<file path="src/rtl/sensor_power_sequencer.sv">
// Camera sensor power/reset sequencer: power-up settle, reset release,
// configuration launch with timeout, bounded retries and a sticky fault.
// Holds the downstream pipeline in reset until the sensor is configured.
module sensor_power_sequencer #(
  parameter int W           = 16,
  parameter int PWR_DLY     = 27000,
  parameter int SETTLE_DLY  = 2700,
  parameter int CFG_TIMEOUT = 65535,
  parameter int MAX_RETRY   = 3
) (
  input  logic       clk,
  input  logic       hw_reset,
  input  logic       cfg_done,
  input  logic       cfg_err,
  input  logic       rearm,
  output logic       cam_pwdn,
  output logic       cam_rst_n,
  output logic       cfg_start,
  output logic       pipe_reset,
  output logic       seq_ready,
  output logic       seq_fault,
  output logic [1:0] retry_cnt
);

  typedef enum logic [2:0] {
    S_IDLE, S_PWRUP, S_RSTREL, S_CFG, S_RETRY, S_RUN, S_FAULT
  } state_t;

  // Counter reload values: a state lasting N cycles counts N-1 down to 0.
  localparam logic [W-1:0] PWR_LD    = W'(PWR_DLY - 1);
  localparam logic [W-1:0] SETTLE_LD = W'(SETTLE_DLY - 1);
  localparam logic [W-1:0] CFG_LD    = W'(CFG_TIMEOUT - 1);
  localparam logic [1:0]   RETRY_MAX = 2'(MAX_RETRY);

  state_t         state_q, state_d;
  logic [W-1:0]   cnt_q, cnt_d;
  logic [1:0]     retry_q, retry_d;
  logic           cam_pwdn_q, cam_pwdn_d;
  logic           cam_rst_n_q, cam_rst_n_d;
  logic           cfg_start_q, cfg_start_d;
  logic           pipe_reset_q, pipe_reset_d;
  logic           seq_ready_q, seq_ready_d;
  logic           seq_fault_q, seq_fault_d;
  logic           fail;
  logic           cnt_zero;

  assign cnt_zero = (cnt_q == '0);

  // Next-state, counter and retry bookkeeping; outputs decoded from the next state.
  always_comb begin
    state_d = state_q;
    cnt_d   = cnt_q;
    retry_d = retry_q;
    fail    = 1'b0;

    unique case (state_q)
      S_IDLE: state_d = S_PWRUP;
      S_PWRUP: begin
        if (cnt_zero) state_d = S_RSTREL;
        else          cnt_d   = cnt_q - 1'b1;
      end
      S_RSTREL: begin
        if (cnt_zero) state_d = S_CFG;
        else          cnt_d   = cnt_q - 1'b1;
      end
      S_CFG: begin
        // Error wins over a simultaneous done; done in the final cycle is accepted.
        if (cfg_err || (!cfg_done && cnt_zero)) fail    = 1'b1;
        else if (cfg_done)                      state_d = S_RUN;
        else                                    cnt_d   = cnt_q - 1'b1;
      end
      S_RETRY: begin
        if (cnt_zero) state_d = S_PWRUP;
        else          cnt_d   = cnt_q - 1'b1;
      end
      S_RUN: begin
        if (rearm) begin
          retry_d = '0;
          state_d = S_RETRY;
        end
      end
      S_FAULT: begin
        if (rearm) begin
          retry_d = '0;
          state_d = S_RETRY;
        end
      end
      default: state_d = S_IDLE;
    endcase

    if (fail) begin
      if (retry_q < RETRY_MAX) begin
        retry_d = retry_q + 1'b1;
        state_d = S_RETRY;
      end else begin
        state_d = S_FAULT;
      end
    end

    // Reload the shared counter on every state entry.
    if (state_d != state_q) begin
      unique case (state_d)
        S_PWRUP, S_RETRY: cnt_d = PWR_LD;
        S_RSTREL:         cnt_d = SETTLE_LD;
        S_CFG:            cnt_d = CFG_LD;
        default:          cnt_d = '0;
      endcase
    end

    cam_pwdn_d   = (state_d inside {S_IDLE, S_RETRY, S_FAULT});
    cam_rst_n_d  = (state_d inside {S_RSTREL, S_CFG, S_RUN});
    cfg_start_d  = (state_d == S_CFG) && (state_q != S_CFG);
    pipe_reset_d = (state_d != S_RUN);
    seq_ready_d  = (state_d == S_RUN);
    seq_fault_d  = (state_d == S_FAULT);
  end

  // State, counter and registered outputs with synchronous reset.
  always_ff @(posedge clk) begin
    if (hw_reset) begin
      state_q      <= S_IDLE;
      cnt_q        <= '0;
      retry_q      <= '0;
      cam_pwdn_q   <= 1'b1;
      cam_rst_n_q  <= 1'b0;
      cfg_start_q  <= 1'b0;
      pipe_reset_q <= 1'b1;
      seq_ready_q  <= 1'b0;
      seq_fault_q  <= 1'b0;
    end else begin
      state_q      <= state_d;
      cnt_q        <= cnt_d;
      retry_q      <= retry_d;
      cam_pwdn_q   <= cam_pwdn_d;
      cam_rst_n_q  <= cam_rst_n_d;
      cfg_start_q  <= cfg_start_d;
      pipe_reset_q <= pipe_reset_d;
      seq_ready_q  <= seq_ready_d;
      seq_fault_q  <= seq_fault_d;
    end
  end

  assign cam_pwdn   = cam_pwdn_q;
  assign cam_rst_n  = cam_rst_n_q;
  assign cfg_start  = cfg_start_q;
  assign pipe_reset = pipe_reset_q;
  assign seq_ready  = seq_ready_q;
  assign seq_fault  = seq_fault_q;
  assign retry_cnt  = retry_q;

endmodule

</file>
<file path="config.mk">
export PLATFORM = asap7
export DESIGN_NAME = sensor_power_sequencer
export DESIGN_NICKNAME = d
export VERILOG_FILES = /design/src/rtl/sensor_power_sequencer.sv
export SDC_FILE = /design/constraint.sdc
export NUM_CORES = 1
export LEC_CHECK = 0
export BUFFER_PORTS_ARGS = -buffer_cell BUFx3_ASAP7_75t_R
export CAP_MARGIN = 20
export CORE_MARGIN = 1.5
export CORE_UTILIZATION = 65
export CORNER = BC
export DETAILED_ROUTE_END_ITERATION = 6
export HOLD_SLACK_MARGIN = 10.0
export PLACE_DENSITY = 0.91
export SYNTH_ARGS = -nofsm -noshare
export SYNTH_HDL_FRONTEND = slang
export SYNTH_SLANG_ARGS = --single-unit
</file>
<file path="constraint.sdc">
# times in ps, capacitances in fF
create_clock -name clk -period 458 [get_ports clk]
set_input_delay 22.9 -clock clk [delete_from_list [all_inputs] [get_ports clk]]
set_output_delay 22.9 -clock clk [all_outputs]
set_load 2 [all_outputs]
</file>
=== Word level (Yosys, flattened, before mapping) ===
Index checks and enable logic that the tools add are counted.

* Register bits: 27
* Word-level logic and storage cells: 65

* $add $sub $neg: 2
* $lt $le $gt $ge: 1
* Eq/ne operators: 18
* Muxes and demuxes: 21
* Reduce and logical (&&, ||, !) cells: 14

{| class="wikitable"
|+ Operators with widths
! operator !! number
|-
| $mux W16 || 4
|-
| $pmux W16 S3 || 1
|-
| $pmux W16 S2 || 1
|-
| $mux W3 || 7
|-
| $eq A3 B3 Y1 const B || 6
|-
| $pmux W3 S6 || 1
|-
| $logic_not A16 Y1 || 1
|-
| $sub A16 B1 Y16 const B || 1
|-
| $eq A3 B2 Y1 const B || 4
|-
| $mux W2 || 5
|-
| $ne A3 B3 Y1 const B || 3
|-
| $reduce_bool A3 Y1 || 3
|-
| $eq A3 B1 Y1 const B || 2
|-
| $logic_not A3 Y1 || 2
|-
| $ne A3 B2 Y1 const B || 2
|-
| $reduce_and A4 Y1 || 1
|-
| $reduce_or A2 Y1 || 2
|-
| $ne A3 B3 Y1 || 1
|-
| $reduce_or A3 Y1 || 1
|-
| $add A2 B1 Y2 const B || 1
|-
| $logic_and A1 B1 Y1 || 2
|-
| $lt A2 B2 Y1 const B || 1
|-
| $mux W1 || 2
|-
| $logic_not A1 Y1 || 1
|-
| $logic_or A1 B1 Y1 || 1
|}

=== Longest topological paths before layout ===
Gate-level depths: netlist of the first run.

* Depth after elaboration: 10
* Mapped depth: 10
* Gate-level depth less buffers: 8

=== Worst setup path before layout of the first run ===
Ideal clock, no wire load.

* Path kind: register to register
* Start: register cnt_q[1]
* End: register cnt_q[5]
* Data arrival time: 272.8 ps
* Required time: 447.9 ps
* Setup slack: 175.1 ps
* Cell stages (with the launch flop): 10
* Buffers on the path: 1
* Clock period less this slack: 282.9 ps
* Cells stage by stage: DFFHQNx1 > AND3x2 > AND2x4 > AO32x1 > AOI221x1 > AO221x1 > AND2x4 > BUFx6f > OR4x1 > OA211x2

* Word-level cells in the longest chain between the ends: 10

{| class="wikitable"
|+ RTL lines
! element !! RTL line !! source
|-
| from (decl) || 36 || <nowiki>logic [W-1:0] cnt_q, cnt_d;</nowiki>
|-
| from (signal assigned) || 132 || <nowiki>cnt_q <= cnt_d;</nowiki>
|-
| $logic_not A16 Y1 || 47 || <nowiki>assign cnt_zero = (cnt_q == '0);</nowiki>
|-
| $logic_and A1 B1 Y1 || 68 || <nowiki>if (cfg_err || (!cfg_done && cnt_zero)) fail = 1'b1;</nowiki>
|-
| $logic_or A1 B1 Y1 || 68 ||
|-
| $mux W3 / $mux W1 (equally long branches) || 68 ||
|-
| $pmux W3 S6 / $mux W1 (equally long branches) || 56 || <nowiki>unique case (state_q)</nowiki>
|-
| $mux W3 || 91 || <nowiki>if (fail) begin</nowiki>
|-
| $eq A3 B3 Y1 / $eq A3 B1 Y1 (equally long branches) || 102 || <nowiki>unique case (state_d)</nowiki>
|-
| $reduce_or A2 Y1 || 102 ||
|-
| $pmux W16 S3 || 102 ||
|-
| $mux W16 || 101 || <nowiki>if (state_d != state_q) begin</nowiki>
|}

Parallel ways exist; a longest one is shown, timed or not. The select of a mux whose other input is x is not followed.
A chain may end at the register's enable or synchronous reset.

=== Worst setup path after layout of the first run ===
* Start: register state_q[1]
* End: register cnt_q[6]

* Word-level cells in the longest chain between the ends: 8

{| class="wikitable"
|+ RTL lines
! element !! RTL line !! source
|-
| from (decl) || 35 || <nowiki>state_t state_q, state_d;</nowiki>
|-
| from (signal assigned) || 131 || <nowiki>state_q <= state_d;</nowiki>
|-
| $eq A3 B3 Y1 / $mux W3 (equally long branches) || 56, 69 ||
|-
| $reduce_or A2 Y1 (no source line) / $mux W3 (equally long branches) || - ||
|-
| $pmux W3 S6 || 56 ||
|-
| $mux W3 || 91 ||
|-
| $eq A3 B3 Y1 / $eq A3 B1 Y1 (equally long branches) || 102 ||
|-
| $reduce_or A2 Y1 || 102 ||
|-
| $pmux W16 S3 || 102 ||
|-
| $mux W16 || 101 ||
|}

Parallel ways exist; a longest one is shown, timed or not.

==> qor.yml, run 1 <==
run_status:
  status: "completed"
power_and_ir_drop:
  swShare: 0.311
  p_sw_mw: 0.0631
  combinationalPowerShare: 0.291
  internal-power_mw: 0.140
  p_seq_frac: 0.525
  irDropWorstVdd_uv: 2080
  p_leak_nw: 17.6
  power_density_nw_per_um2: 7370
  clkPwrFrac: 0.184
worst_hold_path:
  min_to: "state_q[1]$_SDFF_PP0_"
  hold_path_class: "input pin to flip-flop"
  holdPathStages: 3
  min_from: "hw_reset"
route:
  wl_m4_um: 61
  drc: 0
  drt-initial-drc-count: 60
  route.vias.total: 2003
  routedWlPerCell_um: 1.87
  dr.pass1.iters: 4
  routed-wl-m3_um: 248
  wl_m2_um: 172
  wl_um: 489
  ant_nets: 0
  via_per_inst: 7.67
critical_path:
  cp-end-kind: "flip-flop"
  crit_path_start_kind: "flip-flop"
  rrSetupSlack_ps: 138
  cp_slowest_cell: "DFFHQNx1"
  required_ps: 495
  path_cells: "NAND2x1 -> INVx1 -> AO32x1 -> AOI221x1 -> NAND2x1 -> AO21x1 -> OR5x1 -> OA211x2"
  rr_startpoint: "state_q[1]$_SDFF_PP0_"
  max_stage_delay_ps: 65
  critPathMaxFanout: 17
  arrival_ps: 358
  crit_family: "compound AO/OA/AOI/OAI gates"
  r2r.worst_path.cells: 8
  crit_type: "flip-flop to flip-flop"
  critical_path_buf_inv_count: 1
  crit_top_cell: "NAND2x1"
  rr_endpoint: "cnt_q[6]$_SDFFE_PP0P_"
synthesis:
  yosysUniqueCellTypes: 31
  synthCells: 208
  synth_area_leader_cell: "DFFHQNx1"
  syn_area_per_cell_um2: 0.123
  ys.flop_type: "DFFHQNx1"
  syn-cell-area_um2: 25.5
  synth_top_area_frac: 0.308
  synthTopCellsByArea: "DFFHQNx1, OA211x2, NAND2x1, AND2x2, AND3x1"
  yosysSeqAreaShare: 0.308
  yosys_register_bits: 27
  synth_fp_nets: 213
  yosys_warnings: 1
  synthTopCellsByCount: "DFFHQNx1, INVx1, OA211x2, NAND2x1, AND2x2"
  async_flop_share: 0
floorplanning:
  die_h_um: 9.27
  pin_count: 13
  die_x_um: 9.27
  coreArea_um2: 36.9
  num_rows: 22
  initial_utilization: 0.692
  die_area_um2: 85.9
cts:
  htree_levels: 1
  clkTransAtPathRegs_ps: 33
  cts_sinks: 27
  cts.repair.resized: 0
  clk_latency_ps: 38
  cts_setup_buffers: 0
  cts_hold_buf: 2
  cts_buffer_depth: 2
  cts_buffers: 3
  root_buffer: "BUFx2"
  cts_tree: "done"
finish:
  post_route_cells_drive_above_1_share: 0.336
  final_cells: 261
  area_growth_syn_to_layout_pct: 7.82
  diodes: 0
  fin_nets: 223
sta:
  max_freq_ghz: 3.12
  period_minus_slack_ps: 320
  skew_ps: 4.10
  finalSetupViolations: 0
  maxSlewHeadroom: 0.706
  max_slew.worst_pin.slew_ps: 94.2
  hold_viol_final: 0
  setup-tns-final_ps: 0
  rsz0062_at_grt: "no"
  slew_viol_final: 0
  post-route-period-util: 0.700
job:
  drv_cap: 0
grt:
  grt_pass1_vias: 1778
  grt_pass1_wl_um: 803
  grt_overflow: 0
  grt_start_max_net_pins: 18
  gr-usage-all-layers: 0.0693
placement:
  port_buffers: 12
  gp_congestion: 0.543
  place_inst: 255
  hpwl_um: 365
## state kept, by name, indices dropped and copies added (netlist names)
| signal | count |
|---|---|
| seq_fault | 1 |
| retry_cnt | 2 |
| cnt_q | 16 |
| cfg_start | 1 |
| cam_rst_n | 1 |
| seq_ready | 1 |
| pipe_reset | 1 |
| cam_pwdn | 1 |
| state_q | 3 |
## metal layers
metal  part of all wire  vias to the layer above  global-route usage
M7                    0                        -                   0
M6                    0                        0                   0
M5                0.012                        0             0.00972
M4                 0.12                       11              0.0225
M3                 0.51                      187               0.141
M2                 0.35                     1042               0.161
M1                    -                      763                   -
## cells by family (layout without fill, tap and decap cells)
kind of cell	Yosys count	in the layout	share of synthesized area
buffers and inverters	36	45	0.0765
AOI/OAI and AO/OA	64	64	0.304
xor gates and xnor gates	4	4	0.0251
and+or+nand+nor	77	77	0.286
DFF	27	27	0.308
## how the worst max path moves through the flow
stage,startpoint,to,slack [ps],depth (start not counted)
floorplan,cnt_q[1]$_SDFFE_PP0P_,cnt_q[5]$_SDFFE_PP0P_,175,9
global placement,state_q[1]$_SDFF_PP0_,cnt_q[2]$_SDFFE_PP0P_,151,8
detailed placement,state_q[1]$_SDFF_PP0_,cnt_q[6]$_SDFFE_PP0P_,144,8
CTS,state_q[1]$_SDFF_PP0_,cnt_q[6]$_SDFFE_PP0P_,147,8
global route,state_q[1]$_SDFF_PP0_,cnt_q[6]$_SDFFE_PP0P_,133,8
finish,state_q[1]$_SDFF_PP0_,cnt_q[6]$_SDFFE_PP0P_,138,8
## metrics by stage
stage	setup slack, ps	util	total power, mW	area (um2)	hold WS (ps)
4_1_cts	147	0.746	0.203	27.5	11.6
2_1_floorplan	175	-	0.162	25.5	37.5
6_report	138	0.746	0.203	27.5	12.0
3_5_place_dp	144	0.734	0.167	27.1	36.7
5_1_grt	133	0.746	0.208	27.5	13.2
3_3_place_gp	151	0.734	0.166	27.1	36.4
## cells in the final DEF, fill, tap and decap left out, types with 6 or more instances in the layout
cell,Yosys,routed
DFFHQNx1,27,27
AO21x1,10,10
AND3x1,14,14
OA21x2,10,10
AND2x2,15,15
OR4x1,7,7
NOR2x1,9,9
BUFx2,5,6
NAND2x1,16,16
AOI21x1,6,6
BUFx3,3,12
OA211x2,17,17
INVx1,27,27
## worst register-to-register path, delay by kind of cell (launching register included)
kind | cells | stage delay [ps]
compound gates | 4 | 142
buf+inv | 1 | 16
flops | 1 | 65
simple gates | 3 | 97
## layout make-up
| type | instances | area (um2) |
|---|---|---|
| Clock buffer | 4 | 0.292 |
| Fill cell | 185 | 9.36 |
| Inverter | 27 | 1.18 |
| Multi-Input combinational cell | 145 | 15.7 |
| Sequential cell | 27 | 7.87 |
| Tap cell | 44 | 1.28 |
| Timing Repair Buffer | 14 | 1.20 |
## power groups by stage
stage | sequential [mW] | combinational, mW | clock, mW
after global routing | 0.107 | 0.0608 | 0.0398
after global placement | 0.109 | 0.0564 | 0
after detailed placement | 0.110 | 0.0576 | 0
after floorplan | 0.108 | 0.0546 | 0
final | 0.106 | 0.0589 | 0.0374
after CTS | 0.106 | 0.0582 | 0.0382
Power figures use the tool's default switching activity.
==> run 2, diff against run 1 <==
--- a/config.mk
+++ b/config.mk
@@ -8,11 +8,11 @@
 export BUFFER_PORTS_ARGS = -buffer_cell BUFx3_ASAP7_75t_R
 export CAP_MARGIN = 20
 export CORE_MARGIN = 1.5
-export CORE_UTILIZATION = 65
+export CORE_UTILIZATION = 54
 export CORNER = BC
 export DETAILED_ROUTE_END_ITERATION = 6
 export HOLD_SLACK_MARGIN = 10.0
-export PLACE_DENSITY = 0.91
+export PLACE_DENSITY = 0.81
 export SYNTH_ARGS = -nofsm -noshare
 export SYNTH_HDL_FRONTEND = slang
 export SYNTH_SLANG_ARGS = --single-unit
==> constraint.sdc (replaced) <==
# times in ps, capacitances in fF
create_clock -name clk -period 270 [get_ports clk]
set_input_delay 13.5 -clock clk [delete_from_list [all_inputs] [get_ports clk]]
set_output_delay 13.5 -clock clk [all_outputs]
set_load 2 [all_outputs]
==> run 2 against run 1 <==
Fmax is 19% higher. First-iteration DRC count is 6.7% lower. Core utilization is 6.0 points lower. Critical path depth is 2 higher. Worst setup slack worse by 140 ps. Sequential share of layout area is 3.6 points lower. Global-route usage is 0.46 points lower. Final cell count is 18% higher. Largest cell class unchanged. Combinational power is 130% higher. Clock power is 130% higher.
==> qor.yml, run 2 (synthesized netlist as in run 1, its figures left out) <==
power_and_ir_drop:
  irDropWorstVdd_uv: 2800
  p_leak_nw: 22.7
  power_density_nw_per_um2: 12600
floorplanning:
  initial_utilization: 0.552
  die_area_um2: 97.5
  coreArea_um2: 46.3
  num_rows: 25
  pin_count: 13
  die_x_um: 9.88
  die_h_um: 9.88
placement:
  port_buffers: 12
  place_inst: 296
  gp_congestion: 0.538
  hpwl_um: 392
sta:
  max_freq_ghz: 3.73
  slew_viol_final: 0
  finalSetupViolations: 0
  setup-tns-final_ps: 0
  skew_ps: 3.87
  period_minus_slack_ps: 268
  max_slew.worst_pin.slew_ps: 71.0
  post-route-period-util: 0.994
  maxSlewHeadroom: 0.778
  hold_viol_final: 0
finish:
  regMostFlops: "cnt_q"
  post_route_cells_drive_above_1_share: 0.465
  diodes: 0
  fin_nets: 264
  final_cell_mix: "BUFx3, INVx1, DFFHQNx1, OA211x2, NAND2x1"
  largest_reg_flops: 16
  final_cells: 308
  final_common_cell: "BUFx3"
  area_growth_syn_to_layout_pct: 24.4
cts:
  clkTransAtPathRegs_ps: 34
  cts_buffers: 3
  cts_buffer_depth: 2
  cts_tree: "done"
  root_buffer: "BUFx2"
  htree_levels: 1
  clk_latency_ps: 39
  cts_sinks: 27
critical_path:
  cp-end-kind: "flip-flop"
  rrSetupSlack_ps: 2
  crit_type: "flip-flop to flip-flop"
  rr_endpoint: "cnt_q[8]$_SDFFE_PP0P_"
  max_stage_delay_ps: 53
  crit_start: "cnt_q[4]$_SDFFE_PP0P_"
  rr_startpoint: "cnt_q[4]$_SDFFE_PP0P_"
  cp_slowest_cell: "DFFHQNx2"
  critPathMaxFanout: 7
  r2r.worst_path.cells: 10
  arrival_ps: 299
  path_cells: "AND5x2 -> AND2x4 -> AO32x1 -> AOI221x1 -> BUFx3 -> BUFx3 -> AND3x1 -> OA211x2 -> OA21x2 -> OA211x2"
  crit_path_start_kind: "flip-flop"
  required_ps: 301
run_status:
  status: "completed"
route:
  via_per_inst: 6.80
  routedWlPerCell_um: 1.72
  dr.pass1.iters: 2
  route.vias.total: 2093
  wl_um: 530
  drt-initial-drc-count: 56
  drc: 0
  ant_nets: 0
grt:
  gr-usage-all-layers: 0.0647
  grt_pass1_vias: 1864
  grt_overflow: 0
  grt_pass1_wl_um: 847
  grt_start_max_net_pins: 17
worst_hold_path:
  min_from: "hw_reset"
  min_to: "cnt_q[15]$_SDFFE_PP0P_"
  holdPathStages: 4
  hold_path_class: "input pin to flip-flop"
job:
  drv_cap: 0
==> run 2: cell count changes in the layout (fill, tap and decap cells not counted), sizes merged <==
| cell | previous run | this run |
|---|---|---|
| AND2 | 17 | 18 |
| BUF | 18 | 58 |
==> run 2: report_power, final <==
group          internal [mW]  switching, mW  total, mW
clock                 0.0405         0.0467     0.0872
sequential             0.166        0.00930      0.175
combinational         0.0761         0.0611      0.137
==> run 2: routing by layer <==
metal  vias to the layer above  global-route usage  wire (um)
M4                          10              0.0140         57
M2                        1094               0.151        198
M5                           0              0.0123          9
M3                         143               0.133        265
M6                           0                   0          0
M1                         846                   -          -
M7                           -                   0          0
==> run 2: worst max-delay path: cells and delay by family, from the launching register on <==
family	cells	cell delay (ps)
AOI/OAI and AO/OA	5	114
and+or+nand+nor	3	60
DFF	1	53
buffers and inverters	2	32
==> run 2: worst max-delay path by stage <==
stage,end,cells after the start,slack [ps]
CTS,cnt_q[12]$_SDFFE_PP0P_,9,0.7
detailed placement,cnt_q[6]$_SDFFE_PP0P_,8,0.7
global route,cnt_q[8]$_SDFFE_PP0P_,10,-0.2
floorplan,cnt_q[5]$_SDFFE_PP0P_,9,-10
finish,cnt_q[8]$_SDFFE_PP0P_,10,2
global placement,cnt_q[2]$_SDFFE_PP0P_,8,2
==> run 2: cell type report <==
| class | instances | area [um2] |
|---|---|---|
| well taps | 50 | 1.46 |
| clock buffers | 4 | 0.452 |
| fillers | 245 | 14.5 |
| multi-input cells | 146 | 16.0 |
| repair buffers | 54 | 4.75 |
| flip-flops and latches | 27 | 7.93 |
| inverters | 27 | 1.18 |
==> run 2: timing repair <==
item,4_1_cts,5_1_grt
endpoints found under the hold margin,7,0
gates cloned,1,0
pin swaps,3,3
resized for setup,0,6
setup buffers,1,4
hold buffers,2,0
endpoints found under the setup margin,1,13
==> run 2: per-stage QoR <==
step	worst slack [ps]	area (um2)	power (mW)	hold slack (ps)	utilization
finish	1.55	31.8	0.400	10.8	0.686
global route	-0.204	31.8	0.410	10.7	0.686
CTS	0.699	31.3	0.394	11.1	0.676
detailed placement	0.744	30.5	0.308	27.7	0.659
global placement	2.23	30.5	0.307	27.2	0.659
floorplan	-9.90	25.9	0.279	28.1	-
==> run 3, diff against run 2 <==
--- a/config.mk
+++ b/config.mk
@@ -5,14 +5,15 @@
 export SDC_FILE = /design/constraint.sdc
 export NUM_CORES = 1
 export LEC_CHECK = 0
+export ABC_AREA = 1
 export BUFFER_PORTS_ARGS = -buffer_cell BUFx3_ASAP7_75t_R
 export CAP_MARGIN = 20
 export CORE_MARGIN = 1.5
-export CORE_UTILIZATION = 54
+export CORE_UTILIZATION = 55
 export CORNER = BC
 export DETAILED_ROUTE_END_ITERATION = 6
 export HOLD_SLACK_MARGIN = 10.0
-export PLACE_DENSITY = 0.81
+export PLACE_DENSITY = 0.82
 export SYNTH_ARGS = -nofsm -noshare
 export SYNTH_HDL_FRONTEND = slang
 export SYNTH_SLANG_ARGS = --single-unit
==> run 3 against run 2 <==
Synthesized cell count grew 26%. Sequential share of layout area shrank 3.2 points. Clock power shrank 24%. Register-to-register slack gained 5 ps. Wire length shrank 9.4%. Highest routed layer unchanged. Final cell count grew 16%.
==> qor.yml, run 3 <==
grt:
  grt_overflow: 0
  grt_pass1_vias: 1911
  gr-usage-all-layers: 0.0544
  grt_pass1_wl_um: 794
  grt_start_max_net_pins: 15
floorplanning:
  pin_count: 13
  num_rows: 27
  die_x_um: 10.5
  initial_utilization: 0.570
  die_area_um2: 110
  coreArea_um2: 54.3
  die_h_um: 10.5
critical_path:
  required_ps: 300
  cp-end-kind: "flip-flop"
  critPathMaxFanout: 6
  rrSetupSlack_ps: 7
  path_depth: 12
  r2r.worst_path.cells: 12
  crit_type: "flip-flop to flip-flop"
  path_cells: "NAND2x2 -> NOR2x2 -> NAND2x2 -> NOR2x2 -> NAND2x1 -> OAI21x1 -> AOI21x1 -> OAI21x1 -> BUFx3 -> OAI21x1 -> NOR2x1 -> NOR2x2"
  crit_family: "simple AND/OR/NAND/NOR gates"
  arrival_ps: 293
  critical_path_buf_inv_count: 1
  crit_path_start_kind: "flip-flop"
  cp_slowest_cell: "DFFHQNx1"
  rr_startpoint: "cnt_q[0]$_SDFFE_PP0P_"
  max_stage_delay_ps: 51
  rr_endpoint: "cnt_q[12]$_SDFFE_PP0P_"
route:
  drc: 0
  dr.pass1.iters: 2
  routedWlPerCell_um: 1.35
  wl_um: 480
  route.vias.total: 2042
  ant_nets: 0
  drt-initial-drc-count: 44
  via_per_inst: 5.74
sta:
  hold_viol_final: 0
  max_slew.worst_pin.slew_ps: 54.6
  max_freq_ghz: 3.80
  holdWs_ps: 13.1
  period_minus_slack_ps: 263
  setup-tns-final_ps: 0
  slew_viol_final: 0
  maxSlewHeadroom: 0.829
  rsz0062_at_grt: "yes"
  skew_ps: 4.07
  finalSetupViolations: 0
  post-route-period-util: 0.976
placement:
  port_buffers: 12
  gp_congestion: 0.514
  hpwl_um: 379
  place_inst: 341
cts:
  clk_latency_ps: 38
  cts_buffers: 3
  htree_levels: 1
  clkTransAtPathRegs_ps: 34
  cts_sinks: 27
  cts_buffer_depth: 2
  cts_tree: "done"
  root_buffer: "BUFx2"
power_and_ir_drop:
  internal-power_mw: 0.399
  total_power_mw: 0.702
  power_density_nw_per_um2: 19400
  p_sw_mw: 0.304
  clkPwrFrac: 0.094
  p_leak_nw: 23.9
  p_seq_frac: 0.300
  combinationalPowerShare: 0.605
  swShare: 0.432
  irDropWorstVdd_uv: 4360
finish:
  post_route_cells_drive_above_1_share: 0.321
  fin_nets: 308
  final_cell_mix: "NOR2x1, INVx1, BUFx3, DFFHQNx1, OAI21x1"
  final_common_cell: "NOR2x1"
  regMostFlops: "cnt_q"
  final_core_util: 0.666
  diodes: 0
  area_growth_syn_to_layout_pct: 16.7
  final_cells: 356
  largest_reg_flops: 16
job:
  drv_cap: 0
synthesis:
  syn_area_per_cell_um2: 0.118
  yosysSeqAreaShare: 0.254
  synth_top_area_frac: 0.254
  synthTopCellsByCount: "NOR2x1, INVx1, DFFHQNx1, NAND2x1, OAI21x1"
  yosys_register_bits: 27
  synthCells: 262
  synth.most_common_cell: "NOR2x1"
  syn-cell-area_um2: 31.0
  ys.flop_type: "DFFHQNx1"
  synth_fp_nets: 267
  yosys_warnings: 1
  synth_area_leader_cell: "DFFHQNx1"
  async_flop_share: 0
  synthTopCellsByArea: "DFFHQNx1, NOR2x1, OAI21x1, AOI21x1, NAND2x1"
  yosysUniqueCellTypes: 26
worst_hold_path:
  hold_path_class: "input pin to flip-flop"
  min_to: "cnt_q[7]$_SDFFE_PP0P_"
  min_from: "hw_reset"
  holdPathStages: 4
run_status:
  status: "completed"
-- run 3: changes by cell type after synthesis, sizes merged, moves of 9 or more --
cell	delta
AND2	-12
AND3	-9
AOI21	+17
INV	+18
NAND2	+17
NOR2	+49
OA211	-15
OAI21	+20
XOR2	+13
-- run 3: timing repair --
action / CTS / global route
setup endpoints to repair: 0 / 16
hold buffers: 4 / 0
endpoints found under the hold margin: 8 / 0
setup buffers: 0 / 7
resized for setup: 0 / 9
-- run 3: how the worst max path moves through the flow --
stage / to / from
after floorplan: cnt_q[11]$_SDFFE_PP0P_ / cnt_q[0]$_SDFFE_PP0P_
after global placement: cnt_q[11]$_SDFFE_PP0P_ / cnt_q[0]$_SDFFE_PP0P_
after detailed placement: cnt_q[11]$_SDFFE_PP0P_ / cnt_q[0]$_SDFFE_PP0P_
after CTS: cnt_q[1]$_SDFFE_PP0P_ / cnt_q[0]$_SDFFE_PP0P_
after global routing: cnt_q[2]$_SDFFE_PP0P_ / cnt_q[12]$_SDFFE_PP0P_
final: cnt_q[12]$_SDFFE_PP0P_ / cnt_q[0]$_SDFFE_PP0P_
-- run 3: cell families (layout without fill, tap and decap cells) --
group                     count (synthesis)  count (layout)  synth area share
and+or+nand+nor                         112             112             0.366
AOI/OAI and AO/OA                        56              56             0.208
xor gates and xnor gates                 14              14            0.0725
buffers and inverters                    53              93            0.0998
DFF                                      27              27             0.254
-- run 3: layout make-up --
type | instances | area, um2
clock buffer | 4 | 0.292
fill | 284 | 18.2
inverter | 45 | 2.06
multi-input combinational | 182 | 20.5
sequential | 27 | 7.87
tap | 54 | 1.57
timing repair buffer | 44 | 3.91
-- run 3: metrics by stage --
step	cell area (um2)	setup WS [ps]
floorplan	31.0	8.00
global placement	34.5	5.54
detailed placement	34.5	0.396
CTS	35.0	0.214
global route	36.2	-0.558
finish	36.2	6.57
-- run 3: per-layer routing --
layer	global-route usage	vias up	wire, um
M7	0	-	0
M6	0	0	0
M5	0.0121	0	5
M4	0.0131	7	31
M3	0.118	64	249
M2	0.117	1085	192
M1	-	886	-
-- run 3: power by group through the flow --
| stage | sequential (mW) | clock, mW | combinational, mW |
|---|---|---|---|
| 2_1_floorplan | 0.222 | 0 | 0.353 |
| 3_3_place_gp | 0.218 | 0 | 0.397 |
| 3_5_place_dp | 0.218 | 0 | 0.400 |
| 4_1_cts | 0.212 | 0.0671 | 0.402 |
| 5_1_grt | 0.213 | 0.0708 | 0.440 |
| 6_report | 0.211 | 0.0664 | 0.425 |
-- run 3: worst register-to-register path, delay by kind of cell, from the launching register on --
family | cells | stage delay, ps
compound gates | 4 | 72
flops | 1 | 51
simple gates | 7 | 111
buf+inv | 1 | 22
